$ cat src/rtl/fpu_ss_fpr_wb_arbiter_if.sv
// Write-request bundle between the mem/fpu/vec result sources and the FP register-file write arbiter.
// The vec_* signals exist only when FPU_SS_VEC_WB_EN is defined.
interface fpu_ss_fpr_wb_arbiter_if #(
  parameter int unsigned FLEN = 32
);
  logic            mem_valid_i;
  logic            mem_ready_o;
  logic [4:0]      mem_addr_i;
  logic [FLEN-1:0] mem_data_i;

  logic            fpu_valid_i;
  logic            fpu_ready_o;
  logic [4:0]      fpu_addr_i;
  logic [FLEN-1:0] fpu_data_i;

`ifdef FPU_SS_VEC_WB_EN
  logic            vec_valid_i;
  logic            vec_ready_o;
  logic [4:0]      vec_addr_i;
  logic [FLEN-1:0] vec_data_i;
`endif

  logic            fpr_we_o;
  logic [4:0]      fpr_waddr_o;
  logic [FLEN-1:0] fpr_wdata_o;
  logic            sb_clr_o;
  logic [4:0]      sb_clr_addr_o;
  logic [1:0]      grant_src_o;

`ifdef FPU_SS_VEC_WB_EN
  modport slave (
    input  mem_valid_i, mem_addr_i, mem_data_i,
    input  fpu_valid_i, fpu_addr_i, fpu_data_i,
    input  vec_valid_i, vec_addr_i, vec_data_i,
    output mem_ready_o, fpu_ready_o, vec_ready_o,
    output fpr_we_o, fpr_waddr_o, fpr_wdata_o, sb_clr_o, sb_clr_addr_o, grant_src_o
  );
  modport master (
    output mem_valid_i, mem_addr_i, mem_data_i,
    output fpu_valid_i, fpu_addr_i, fpu_data_i,
    output vec_valid_i, vec_addr_i, vec_data_i,
    input  mem_ready_o, fpu_ready_o, vec_ready_o,
    input  fpr_we_o, fpr_waddr_o, fpr_wdata_o, sb_clr_o, sb_clr_addr_o, grant_src_o
  );
`else
  modport slave (
    input  mem_valid_i, mem_addr_i, mem_data_i,
    input  fpu_valid_i, fpu_addr_i, fpu_data_i,
    output mem_ready_o, fpu_ready_o,
    output fpr_we_o, fpr_waddr_o, fpr_wdata_o, sb_clr_o, sb_clr_addr_o, grant_src_o
  );
  modport master (
    output mem_valid_i, mem_addr_i, mem_data_i,
    output fpu_valid_i, fpu_addr_i, fpu_data_i,
    input  mem_ready_o, fpu_ready_o,
    input  fpr_we_o, fpr_waddr_o, fpr_wdata_o, sb_clr_o, sb_clr_addr_o, grant_src_o
  );
`endif
endinterface

$ cat src/rtl/fpu_ss_fpr_wb_arbiter.sv
// FP register-file write-back arbiter: fixed priority mem > fpu (> vec) with starvation promotion.
// Define FPU_SS_VEC_WB_EN to add the vector-unit source and three-way arbitration.
module fpu_ss_fpr_wb_arbiter #(
  parameter int unsigned FLEN         = 32,
  parameter int unsigned STARVE_LIMIT = 4
) (
  input  logic                          clk_i,
  input  logic                          rst_i,
  fpu_ss_fpr_wb_arbiter_if.slave        bus
);
`ifdef FPU_SS_VEC_WB_EN
  localparam int NSRC = 3;
`else
  localparam int NSRC = 2;
`endif
  localparam logic [3:0] LIMIT = 4'(STARVE_LIMIT);

  logic [NSRC-1:0] w_valid;
  logic [NSRC-1:0] w_prom;
  logic [NSRC-1:0] w_gnt;
  logic [4:0]      w_addr [NSRC];
  logic [FLEN-1:0] w_data [NSRC];
  logic [3:0]      r_starve [NSRC];

  logic            w_any;
  logic [1:0]      w_sel_src;
  logic [4:0]      w_sel_addr;
  logic [FLEN-1:0] w_sel_data;

  logic            r_we;
  logic [4:0]      r_waddr;
  logic [FLEN-1:0] r_wdata;
  logic [1:0]      r_src;

  // Index order doubles as fixed priority: 0 mem, 1 fpu, 2 vec.
  always_comb begin
    w_valid[0] = bus.mem_valid_i;
    w_addr[0]  = bus.mem_addr_i;
    w_data[0]  = bus.mem_data_i;
    w_valid[1] = bus.fpu_valid_i;
    w_addr[1]  = bus.fpu_addr_i;
    w_data[1]  = bus.fpu_data_i;
`ifdef FPU_SS_VEC_WB_EN
    w_valid[2] = bus.vec_valid_i;
    w_addr[2]  = bus.vec_addr_i;
    w_data[2]  = bus.vec_data_i;
`endif
  end

  always_comb begin
    for (int i = 0; i < NSRC; i++) begin
      w_prom[i] = w_valid[i] && (r_starve[i] == LIMIT);
    end
  end

  // Promoted requesters outrank everyone else; within a class, lowest index wins.
  always_comb begin
    logic found;
    found      = 1'b0;
    w_gnt      = '0;
    w_sel_src  = 2'd0;
    w_sel_addr = '0;
    w_sel_data = '0;
    for (int i = 0; i < NSRC; i++) begin
      if (!found && !rst_i && ((|w_prom) ? w_prom[i] : w_valid[i])) begin
        found      = 1'b1;
        w_gnt[i]   = 1'b1;
        w_sel_src  = 2'(i);
        w_sel_addr = w_addr[i];
        w_sel_data = w_data[i];
      end
    end
    w_any = found;
  end

  assign bus.mem_ready_o = w_gnt[0];
  assign bus.fpu_ready_o = w_gnt[1];
`ifdef FPU_SS_VEC_WB_EN
  assign bus.vec_ready_o = w_gnt[2];
`endif

  always_ff @(posedge clk_i) begin
    for (int i = 0; i < NSRC; i++) begin
      if (rst_i || !w_valid[i] || w_gnt[i]) begin
        r_starve[i] <= 4'd0;
      end else if (r_starve[i] != LIMIT) begin
        r_starve[i] <= r_starve[i] + 4'd1;
      end
    end
  end

  // Write port: address/data only move on a handshake so they hold across idle cycles.
  always_ff @(posedge clk_i) begin
    if (rst_i) begin
      r_we    <= 1'b0;
      r_waddr <= '0;
      r_wdata <= '0;
      r_src   <= 2'd0;
    end else begin
      r_we  <= w_any;
      r_src <= w_any ? w_sel_src : 2'd0;
      if (w_any) begin
        r_waddr <= w_sel_addr;
        r_wdata <= w_sel_data;
      end
    end
  end

  assign bus.fpr_we_o      = r_we;
  assign bus.fpr_waddr_o   = r_waddr;
  assign bus.fpr_wdata_o   = r_wdata;
  assign bus.sb_clr_o      = r_we;
  assign bus.sb_clr_addr_o = r_waddr;
  assign bus.grant_src_o   = r_src;
endmodule
$ cat src/flat_wrapper.sv
// flat-port wrapper written by rule: the top's interface ports become plain ports
module fpu_ss_fpr_wb_arbiter_flat 
#(
  parameter int unsigned FLEN         = 32,
  parameter int unsigned STARVE_LIMIT = 4
)
  (clk_i, rst_i, bus_mem_valid_i, bus_mem_addr_i, bus_mem_data_i, bus_fpu_valid_i, bus_fpu_addr_i, bus_fpu_data_i, bus_mem_ready_o, bus_fpu_ready_o, bus_fpr_we_o, bus_fpr_waddr_o, bus_fpr_wdata_o, bus_sb_clr_o, bus_sb_clr_addr_o, bus_grant_src_o);
  fpu_ss_fpr_wb_arbiter_if #(.FLEN(FLEN)) bus_i ();
  input  logic clk_i;
  input  logic rst_i;
  input wire logic [$bits(bus_i.mem_valid_i)-1:0] bus_mem_valid_i;
  input wire logic [$bits(bus_i.mem_addr_i)-1:0] bus_mem_addr_i;
  input wire logic [$bits(bus_i.mem_data_i)-1:0] bus_mem_data_i;
  input wire logic [$bits(bus_i.fpu_valid_i)-1:0] bus_fpu_valid_i;
  input wire logic [$bits(bus_i.fpu_addr_i)-1:0] bus_fpu_addr_i;
  input wire logic [$bits(bus_i.fpu_data_i)-1:0] bus_fpu_data_i;
  output wire logic [$bits(bus_i.mem_ready_o)-1:0] bus_mem_ready_o;
  output wire logic [$bits(bus_i.fpu_ready_o)-1:0] bus_fpu_ready_o;
  output wire logic [$bits(bus_i.fpr_we_o)-1:0] bus_fpr_we_o;
  output wire logic [$bits(bus_i.fpr_waddr_o)-1:0] bus_fpr_waddr_o;
  output wire logic [$bits(bus_i.fpr_wdata_o)-1:0] bus_fpr_wdata_o;
  output wire logic [$bits(bus_i.sb_clr_o)-1:0] bus_sb_clr_o;
  output wire logic [$bits(bus_i.sb_clr_addr_o)-1:0] bus_sb_clr_addr_o;
  output wire logic [$bits(bus_i.grant_src_o)-1:0] bus_grant_src_o;
  assign bus_i.mem_valid_i = bus_mem_valid_i;
  assign bus_i.mem_addr_i = bus_mem_addr_i;
  assign bus_i.mem_data_i = bus_mem_data_i;
  assign bus_i.fpu_valid_i = bus_fpu_valid_i;
  assign bus_i.fpu_addr_i = bus_fpu_addr_i;
  assign bus_i.fpu_data_i = bus_fpu_data_i;
  assign bus_mem_ready_o = bus_i.mem_ready_o;
  assign bus_fpu_ready_o = bus_i.fpu_ready_o;
  assign bus_fpr_we_o = bus_i.fpr_we_o;
  assign bus_fpr_waddr_o = bus_i.fpr_waddr_o;
  assign bus_fpr_wdata_o = bus_i.fpr_wdata_o;
  assign bus_sb_clr_o = bus_i.sb_clr_o;
  assign bus_sb_clr_addr_o = bus_i.sb_clr_addr_o;
  assign bus_grant_src_o = bus_i.grant_src_o;
  fpu_ss_fpr_wb_arbiter #(.FLEN(FLEN), .STARVE_LIMIT(STARVE_LIMIT)) u_core (.clk_i(clk_i), .rst_i(rst_i), .bus(bus_i));
endmodule
$ cat config.mk
export PLATFORM = ihp-sg13g2
export DESIGN_NAME = fpu_ss_fpr_wb_arbiter_flat
export DESIGN_NICKNAME = d
export VERILOG_FILES = /design/src/rtl/fpu_ss_fpr_wb_arbiter_if.sv /design/src/rtl/fpu_ss_fpr_wb_arbiter.sv /design/src/flat_wrapper.sv
export SDC_FILE = /design/constraint.sdc
export NUM_CORES = 1
export LEC_CHECK = 0
export ABC_AREA = 1
export BUFFER_PORTS_ARGS = -buffer_cell sg13g2_buf_2
export CAP_MARGIN = 5
export CORE_ASPECT_RATIO = 1.5
export CORE_MARGIN = 25
export CORE_UTILIZATION = 55
export CTS_CLUSTER_DIAMETER = 100
export DETAILED_ROUTE_END_ITERATION = 12
export PLACE_DENSITY_LB_ADDON = 0.1
export SETUP_SLACK_MARGIN = 0.2
export SLEW_MARGIN = 20
export SYNTH_ARGS = -nofsm -noshare
export SYNTH_HDL_FRONTEND = slang
export SYNTH_SLANG_ARGS = --single-unit
$ cat constraint.sdc
create_clock -name clk_i -period 1.4 [get_ports clk_i]
set_input_delay 0.28 -clock clk_i [delete_from_list [all_inputs] [get_ports clk_i]]
set_output_delay 0.28 -clock clk_i [all_outputs]
set_load 0.05 [all_outputs]
==> results of run 1 <==
[power breakdown]
group / internal, mW / switching (mW) / total, mW
clock network: 0.239 / 0.295 / 0.534
registers: 1.90 / 0.0292 / 1.93
logic: 0.236 / 0.372 / 0.608
total: 2.38 / 0.696 / 3.07
[cell families after synthesis]
family                 synth area share, %
AO/OA/AOI/OAI                         14.9
flip-flops                            43.5
AND/OR/NAND/NOR                       27.5
other                                0.274
buffers and inverters                 13.3
XOR/XNOR                             0.548
[metal layers]
metal	global-route usage [%]	routed length, um
Metal4	0.188	636
Metal3	11.8	5770
Metal2	22.1	7910
Metal5	0	12
[through the flow]
stage / setup slack, ps / cell area (um2) / hold slack, ps / power (mW)
2_1_floorplan: 273 / 5630 / 257 / 2.30
3_3_place_gp: 204 / 6730 / 271 / 2.49
3_5_place_dp: 182 / 6730 / 274 / 2.50
4_1_cts: 150 / 6990 / 211 / 3.03
5_1_grt: 38.5 / 7560 / 202 / 3.18
6_report: 138 / 7560 / 221 / 3.07
[sequential cells by signal, summed over array words and instances (netlist names)]
| register | flops |
|---|---|
| u_core.bus.fpr_wdata_o | 32 |
| u_core.r_starve | 8 |
| u_core.bus.fpr_waddr_o | 5 |
| u_core.bus.fpr_we_o | 1 |
| u_core.bus.grant_src_o | 1 |
[placed cells by master, fill, tap and decap left out, drive strengths merged]
cell type  synthesis  final
tiehi              1     47
xnor2              2      2
nor2b              1      1
buf               35    201
nor2              52     52
inv               47     48
dfrbpq            47     47
tielo              1      1
or2                1      1
and2               2      2
nand2b             1      1
nand3             39     39
a21oi             37     37
o21ai             38     38
nor3              41     41
nand2              8      8
[worst max-delay path by stage]
stage,end,slack (ps),cells after the start
detailed placement,u_core.bus.fpr_wdata_o[13]$_SDFFE_PP0P_,180,6
floorplan,bus_fpu_ready_o,270,4
global route,bus_fpu_ready_o,40,6
global placement,u_core.bus.fpr_wdata_o[15]$_SDFFE_PP0P_,200,6
CTS,bus_fpu_ready_o,150,7
finish,bus_fpu_ready_o,140,6
[cell type report]
type / instances / area (um2) / share of cell area, %
multi-input cells: 222 / 2290 / 30.4
flip-flops and latches: 47 / 2310 / 30.6
repair buffers: 192 / 2190 / 29.0
clock inverters: 1 / 5.44 / 0.0720
inverters: 47 / 276 / 3.65
clock buffers: 9 / 131 / 1.73
tie cells: 48 / 348 / 4.61
[synthesized netlist by cell type (2+ instances only)]
master	instances	area share, %
dfrbpq_1	47	43
inv_1	45	4.6
nand3_1	39	6.7
o21ai_1	38	6.5
nor2_1	26	3.6
nor2_2	26	5.3
nor3_1	21	3.6
a21oi_2	20	5.5
nor3_2	20	6.2
a21oi_1	17	2.9
buf_1	13	1.8
buf_2	12	2.1
nand2_1	6	0.82
buf_4	4	1.1
buf_8	4	1.8
and2_1	2	0.34
buf_16	2	1.7
inv_2	2	0.27
nand2_2	2	0.41
xnor2_1	2	0.55
[worst reg2reg max path, stage delays in order (launching register included)]
cell and delay, ps:
dfrbpq_2 210, nand2_2 70, nor2_2 80, nand3_1 110, nand2_2 60, buf_1 80, buf_2 80, buf_8 90
buf_16 90, buf_16 70, nand3_1 70, a21oi_1 90
[timing repair]
action | in CTS | in global routing
endpoints found under the setup margin | 9 | 37
resized for setup | 16 | 44
endpoints found under the hold margin | 0 | 0
pin swaps | 5 | 33
setup buffers | 9 | 15
==> run metrics, run 1 <==
RSZ-0062 raised after global routing=true; CP Data Arrival Time=980 ps; WHS Endpoint=u_core.bus.fpr_wdata_o[22]$_SDFFE_PP0P_; core area=9340 um2; global-route wire length before repair=20.2 mm; fmax=0.792 GHz; Final Core Density=80.9%; Reg clk slew, reported paths=50 ps; startpoint types=flop; CP startpoint=u_core.r_starve[1][2]$_SDFFCE_PN0P_; clock buffer depth=2; crit-path max FO=2; Area Overhead vs Synth=42.6%; num rows=31; Reg-to-Reg Start=u_core.r_starve[1][2]$_SDFFCE_PN0P_; GP Congestion=0.551; share of cells above drive strength 1=44.3%; CP endpoint kind=primary output; TritonCTS clock tree=done; largest delay contributor family on the critical path=simple AND/OR/NAND/NOR gates; DR iter-0 viols=180; Hold Path Stages=3; # placed instances=532; HP Start=bus_fpu_data_i[22]; Routed Antenna Nets=0; CP max stage delay=210 ps; first-pass iteration count of the detailed router=4; Die Span Y=170 um; Final nets=about 650; YS warnings=1; Port-buffer cells=124; cells after synthesis=353; Top FF cell, synth=dfrbpq_1; Crit path top cell by count=nand2_2; H-tree depth=3; sequential fraction of the synthesis area=43.5%; CTS sink cnt=47; post-DP HPWL=about 11 mm; Non-Filler Instances=566; total gr overflow=0; io pins=126; final worst-path cycle share=90.1%; via count=3,016; root buffer cell=buf_4; # fillers=375; Tap Count=0; status=finished, final reports clean; Worst-Skew Late Latency=roughly 230 ps; Final Skew=6.12 ps; critical path type=flop to primary output; Pins Over Slew Limit=0; max-fanout violation count=0; worst-margin pin slew=220 ps; number of synthesized register bits=47; Initial Util=between 50% and 60%; R2R cell count=11; cts bufs inserted=9; hold-fix buffers at CTS=0; Worst Hold Class=input port to flop; LEAKAGE=176 nW; PwrDens=approximately 410 nW/um2; routed len/inst=~25 um; CP Cell Sequence=nand2_2, nor2_2, nand3_1, nand2_2, and2_2, buf_8; Synth Area per Inst=15.0 um2; post-layout min period=between 1000 and 1500 ps; Yosys cell types=25; slowest CP cell=dfrbpq_2; vias in the first global route=2,972; DR DRC count=0; WL final=about 14 mm; Final setup viols=0; Die X=between 100 and 150 um; DIE AREA=22,100 um2; Mapped Area=5300 um2; Vias/cell=5.33; max_cap viols=0; worst vdd ir=around 0.0028 V; Antenna Cells=0; worst path buffer plus inverter count=1; setup TNS=0 ps; R2R Setup Slk=160 ps; largest net degree at the start of global routing=9; Crit Reg-Reg Endpoint=u_core.bus.fpr_wdata_o[13]$_SDFFE_PP0P_; total track usage=under 10%; final hold vios=0; critical path required time=1120 ps; relative slew slack=91.2%; initial antenna violation count=0
Note: power is estimated with default switching activity, not from simulation.
==> run 2: changes to the inputs <==
--- a/config.mk
+++ b/config.mk
@@ -8,12 +8,11 @@
 export ABC_AREA = 1
 export BUFFER_PORTS_ARGS = -buffer_cell sg13g2_buf_2
 export CAP_MARGIN = 5
-export CORE_ASPECT_RATIO = 1.5
 export CORE_MARGIN = 25
 export CORE_UTILIZATION = 55
 export CTS_CLUSTER_DIAMETER = 100
 export DETAILED_ROUTE_END_ITERATION = 12
-export PLACE_DENSITY_LB_ADDON = 0.1
+export PLACE_DENSITY = 0.9
 export SETUP_SLACK_MARGIN = 0.2
 export SLEW_MARGIN = 20
 export SYNTH_ARGS = -nofsm -noshare
==> run 2 against run 1 <==
- clock-buffer cell count stayed put
- routed wire length is 3.9% lower
- global-route usage hardly changed
- fmax is 1.6% higher
- register-to-register slack better by 30 ps
- worst hold slack better by 5.4 ps
- critical path depth stayed put
- critical path type unchanged
- highest routed layer is now Metal4
- utilization is 4.7 points lower
- combinational power is 7.6% lower
- via count is 3.6% lower
- sequential cell count stayed put
==> run metrics, run 2 (synthesis results as in run 1) <==
relative slew slack=90.9% (-0.32 points); DIE AREA=21,900 um2 (-0.92%); WHS Endpoint=u_core.bus.fpr_wdata_o[26]$_SDFFE_PP0P_; DR iter-0 viols=180 (unchanged); fmax=0.805 GHz (+1.6%); total track usage=8.21% (+0.022 points); Final setup viols=0 (unchanged); vias in the first global route=2,866 (-3.6%); core area=9210 um2 (-1.4%); Largest register FFs=32 (unchanged); Routed Antenna Nets=0 (unchanged); top sig layer=Metal4; worst vdd ir=0.00421 V (+50%); final total power=3.01 mW (-1.8%); status=finished, final reports clean; wl on Metal2=7.52 mm (-4.9%); H-tree depth=3 (unchanged); Worst Hold Class=input port to flop; HP Start=bus_fpu_data_i[26]; TritonCTS clock tree=done; initial antenna violation count=0 (unchanged); WL final=13.8 mm (-3.9%); crit-path max FO=4 (+2); Antenna Cells=0 (unchanged); root buffer cell=buf_4; routed len/inst=25.0 um (-1.4%); CP Data Arrival Time=960 ps (-20 ps); RSZ-0062 raised after global routing=true; Metal4 wire length=427 um (-33%); startpoint types=flop; max_cap viols=0 (unchanged); final worst-path cycle share=88.7% (-1.4 points); post-layout min period=1240 ps (-20.3 ps); Die Span Y=148 um (-13%); max-fanout violation count=0 (unchanged); cts bufs inserted=9 (unchanged); Worst-Skew Late Latency=230 ps (about the same); setup TNS=0 ps (unchanged); CTS sink cnt=47 (unchanged); worst-margin pin slew=228 ps (+8.07 ps); Tap Count=0 (unchanged); critical path type=flop to primary output; post-DP HPWL=11.5 mm (+4.3%); first-pass iteration count of the detailed router=4 (unchanged); Metal3 WL=5.83 mm (+0.94%); CP Cell Sequence=buf_1, nor2_2, nand3_1, nor2_2, nor2_2, buf_8; LEAKAGE=185 nW (+5.2%); total gr overflow=0 (unchanged); largest delay contributor family on the critical path=simple AND/OR/NAND/NOR gates; Final nets=631 (-2.2%); Crit path top cell by count=nor2_2; largest net degree at the start of global routing=9 (unchanged); R2R cell count=10 (-1); share of cells above drive strength 1=42.0% (-2.3 points); worst path buffer plus inverter count=2 (+1); slowest CP cell=dfrbpq_2; global-route wire length before repair=19.8 mm (-1.8%); num rows=25 (-19%); Die X=148 um (+14%); Reg clk slew, reported paths=50 ps (about the same); GP Congestion=0.596 (+8.0%); Hold Path Stages=3 (unchanged); Area Overhead vs Synth=32.5%; CP max stage delay=200 ps (about the same); commonest non-fill, non-tap cells in the layout=buf_2, tiehi, inv_1, dfrbpq_1, nand3_1; Vias/cell=5.27 (-1.2%); Crit Reg-Reg Endpoint=u_core.bus.fpr_wdata_o[18]$_SDFFE_PP0P_; PwrDens=429 nW/um2 (+5.6%); io pins=126 (unchanged); final hold vios=0 (unchanged); Initial Util=57.5% (+0.79 points); hold-fix buffers at CTS=0 (unchanged); CP endpoint kind=primary output; Pins Over Slew Limit=0 (unchanged); critical path required time=1120 ps (about the same); Port-buffer cells=124 (unchanged); Reg-to-Reg Start=u_core.r_starve[1][0]$_SDFFCE_PN0P_; Final Skew=6.39 ps (+0.276 ps); clock buffer depth=2 (unchanged); R2R Setup Slk=190 ps (+30 ps); DR DRC count=0 (unchanged); via count=2,907 (-3.6%); most common cell after layout, fill and taps aside=buf_2
-- run 2: cell types whose count changed in the layout (fill, tap and decap cells not counted), moves of 2 or more --
cell,delta
buf_16,-10
buf_4,+2
buf_1,+2
buf_8,-2
buf_2,-6
-- run 2: stage by stage --
step	hold WS, ps	std cells	setup slack, ps	instance area (um2)	util [%]
global placement	268	533	178	6700	72.7
finish	226	552	158	7020	76.3
global route	199	552	63.8	7020	76.3
CTS	213	547	128	6900	74.9
detailed placement	283	533	102	6700	72.7
floorplan	257	399	273	5630	-
-- run 2: worst max path at each step --
stage          slack, ps                                start  cells past startpoint                                       to
4_1_cts              130  u_core.r_starve[1][0]$_SDFFCE_PN0P_                      7                          bus_fpu_ready_o
5_1_grt               60  u_core.r_starve[1][0]$_SDFFCE_PN0P_                      6                          bus_mem_ready_o
2_1_floorplan        270                      bus_fpu_valid_i                      4                          bus_fpu_ready_o
6_report             160  u_core.r_starve[1][0]$_SDFFCE_PN0P_                      6                          bus_mem_ready_o
3_5_place_dp         100                                rst_i                      7  u_core.bus.fpr_wdata_o[10]$_SDFFE_PP0P_
3_3_place_gp         180                      bus_fpu_valid_i                      7  u_core.bus.fpr_wdata_o[27]$_SDFFE_PP0P_
-- run 2: report_power, final --
group	internal [mW]	switching [mW]	total, mW
clock	0.238	0.285	0.524
sequential	1.90	0.0276	1.93
combinational	0.198	0.364	0.562
-- run 2: layout make-up --
cell class,count,area (um2)
clock inverters,1,5.44
inverters,47,265
fillers,408,2190
tie cells,48,348
clock buffers,9,131
multi-input cells,222,2280
flip-flops and latches,47,2310
repair buffers,178,1680
-- run 2: worst register-to-register path, stage by stage (launching register included) --
cell and delay (ps):
dfrbpq_2 200, buf_1 80, nor2_2 70, nand3_1 110, nor2_2 120, buf_8 110, buf_4 110, buf_2 90
nor3_1 40, nor2_1 90, a21oi_1 90
-- run 2: timing repair --
action / CTS / global route
pin swaps: 2 / 8
endpoints found under the setup margin: 6 / 30
gates resized for setup: 7 / 22
setup buffers: 4 / 5
hold endpoints to repair: 0 / 0
-- run 2: per-layer routing --
metal	vias to the layer above	global-route usage, %
Metal1	1535	-
Metal2	1279	21.6
Metal3	93	12.4
Metal4	0	0
Metal5	-	0
==> run 3: changes to the inputs <==
--- a/config.mk
+++ b/config.mk
@@ -8,6 +8,7 @@
 export ABC_AREA = 1
 export BUFFER_PORTS_ARGS = -buffer_cell sg13g2_buf_2
 export CAP_MARGIN = 5
+export CORE_ASPECT_RATIO = 0.6
 export CORE_MARGIN = 25
 export CORE_UTILIZATION = 55
 export CTS_CLUSTER_DIAMETER = 100
==> run 3 against run 2 <==
- first-iteration DRC count shrank 7.2%
- critical path depth did not move
- clock-buffer cell count stayed put
- combinational power rose by 2%
- highest routed layer unchanged
- clock skew about the same
==> run metrics, run 3 (synthesis results as in run 1) <==
Area Overhead vs Synth=34.2%; CP endpoint kind=primary output; Crit Reg-Reg Endpoint=u_core.bus.fpr_wdata_o[14]$_SDFFE_PP0P_; dpl cell area=6790 um2 (+1.3%); TritonCTS clock tree=done; multi-input logic area=2290 um2 (+0.16%); CP Cell Sequence=buf_2, nor2_2, nand3_1, nor2_2, nor2_2, buf_8; CTS sink cnt=47 (unchanged); DR iter-0 viols=167 (-7.2%); crit-path max FO=3 (-1); first-pass iteration count of the detailed router=4 (unchanged); Initial Util=58.4% (+0.90 points); max-fanout violation count=0 (unchanged); post-DP HPWL=11.5 mm (+0.35%); Die Span Y=126 um (-15%); share of cells above drive strength 1=43.5% (+1.5 points); Tap Count=0 (unchanged); cts bufs inserted=9 (unchanged); Die X=177 um (+19%); # fillers=394 (-3.4%); via count=2,964 (+2.0%); Worst Hold Class=input port to flop; worst-margin pin slew=266 ps (+38.0 ps); hold-fix buffers at CTS=0 (unchanged); Reg-to-Reg Start=u_core.r_starve[1][0]$_SDFFCE_PN0P_; clock buffer depth=2 (unchanged); Worst-Skew Late Latency=230 ps (about the same); vias in the first global route=3,047 (+6.3%); Largest register FFs=32 (unchanged); Non-Filler Instances=558 (+1.1%); routed len/inst=25.1 um (+0.73%); H-tree depth=3 (unchanged); PwrDens=426 nW/um2 (-0.71%); critical path type=flop to primary output; largest delay contributor family on the critical path=simple AND/OR/NAND/NOR gates; io pins=126 (unchanged); core area=9070 um2 (-1.5%); final worst-path cycle share=87.0% (-1.7 points); largest net degree at the start of global routing=9 (unchanged); Port-buffer cells=124 (unchanged); Vias/cell=5.31 (+0.86%); most common cell after layout, fill and taps aside=buf_2; Reg clk slew, reported paths=50 ps (about the same); DIE AREA=22,300 um2 (+1.5%); wl on Metal2=7.55 mm (+0.36%); CP startpoint=u_core.r_starve[1][0]$_SDFFCE_PN0P_; WL final=14.0 mm (+1.8%); Pins Over Slew Limit=0 (unchanged); Final Skew=6.24 ps (-0.148 ps); initial antenna violation count=0 (unchanged); Crit path top cell by count=nor2_2; max_cap viols=0 (unchanged); final hold vios=0 (unchanged); setup TNS=0 ps (unchanged); total track usage=8.45% (+0.23 points); startpoint types=flop; Routed Antenna Nets=0 (unchanged); DR DRC count=0 (unchanged); RSZ-0062 raised after global routing=true; design area=7110 um2 (+1.3%); num rows=19 (-24%); post-layout min period=1220 ps (-24.3 ps); GP Congestion=0.591 (-0.74%); relative slew slack=89.4% (-1.5 points); critical path required time=1120 ps (about the same); CP max stage delay=200 ps (about the same); root buffer cell=buf_4; R2R Setup Slk=200 ps (about the same); critical path depth=6 (unchanged); worst vdd ir=0.0109 V (+160%); CP Data Arrival Time=940 ps (-20 ps); global-route wire length before repair=21.0 mm (+5.7%); R2R cell count=10 (unchanged); total gr overflow=0 (unchanged); Final nets=637 (+0.95%); Critical Path Sink=bus_mem_ready_o; status=finished, final reports clean; # placed instances=534 (+0.19%); fmax=0.821 GHz (+2.0%); slowest CP cell=dfrbpq_2; worst path buffer plus inverter count=2 (unchanged); Metal3 WL=6.13 mm (+5.1%); final total power=3.03 mW (+0.54%); Metal4 wire length=352 um (-18%); Register Area=2310 um2 (about the same); commonest non-fill, non-tap cells in the layout=buf_2, tiehi, inv_1; LEAKAGE=171 nW (-7.5%); Final setup viols=0 (unchanged); Antenna Cells=0 (unchanged)
[run 3: cell count changes in the layout (fill, tap and decap cells not counted), sizes merged]
| cell | before | now |
|---|---|---|
| buf | 187 | 193 |
[run 3: metal layers]
| metal | share of wire (%) | GRT usage [%] | up-vias |
|---|---|---|---|
| Metal1 | - | - | 1544 |
| Metal3 | 44 | 13.4 | 71 |
| Metal4 | 2.5 | 0 | 0 |
| Metal5 | 0 | 0 | - |
| Metal2 | 54 | 21.3 | 1349 |
[run 3: worst min-delay path, cell delays in order]
cell and delay [ps]:
buf_2 60, nand3_1 40, a21oi_1 50
[run 3: what timing repair did]
item	CTS	global route
pin swaps	7	7
setup buffers	11	3
gates resized for setup	14	9
setup endpoints to repair	2	44
hold endpoints to repair	0	0
[run 3: power by group]
group | switching (mW) | internal [mW] | total (mW)
Combinational | 0.367 | 0.207 | 0.574
Clock | 0.289 | 0.238 | 0.528
Sequential | 0.0282 | 1.90 | 1.93
[run 3: final cells by class]
class | instances | share of cell area (%)
sequential | 47 | 32.5
multi-input combinational | 222 | 32.2
timing repair buffer | 184 | 24.8
tie | 48 | 4.90
inverter | 47 | 3.73
clock buffer | 9 | 1.84
clock inverter | 1 | 0.0766
[run 3: worst min path at each step]
stage	cells after the start	end	slack [ps]	startpoint
floorplan	1	u_core.r_starve[0][0]$_SDFF_PN0_	260	u_core.r_starve[0][0]$_SDFF_PN0_
global placement	1	u_core.r_starve[0][0]$_SDFF_PN0_	270	u_core.r_starve[0][0]$_SDFF_PN0_
detailed placement	1	u_core.r_starve[0][0]$_SDFF_PN0_	270	u_core.r_starve[0][0]$_SDFF_PN0_
CTS	3	u_core.bus.fpr_wdata_o[22]$_SDFFE_PP0P_	210	bus_fpu_data_i[22]
global route	3	u_core.bus.fpr_wdata_o[11]$_SDFFE_PP0P_	200	bus_fpu_data_i[11]
finish	3	u_core.bus.fpr_wdata_o[15]$_SDFFE_PP0P_	230	bus_fpu_data_i[15]
[run 3: through the flow]
step           utilization [%]  worst slack, ps  hold slack, ps
2_1_floorplan                -              273             257
5_1_grt                   78.4             98.8             201
3_3_place_gp              74.8              192             272
4_1_cts                   77.9              166             211
3_5_place_dp              74.8              121             274
6_report                  78.4              183             227
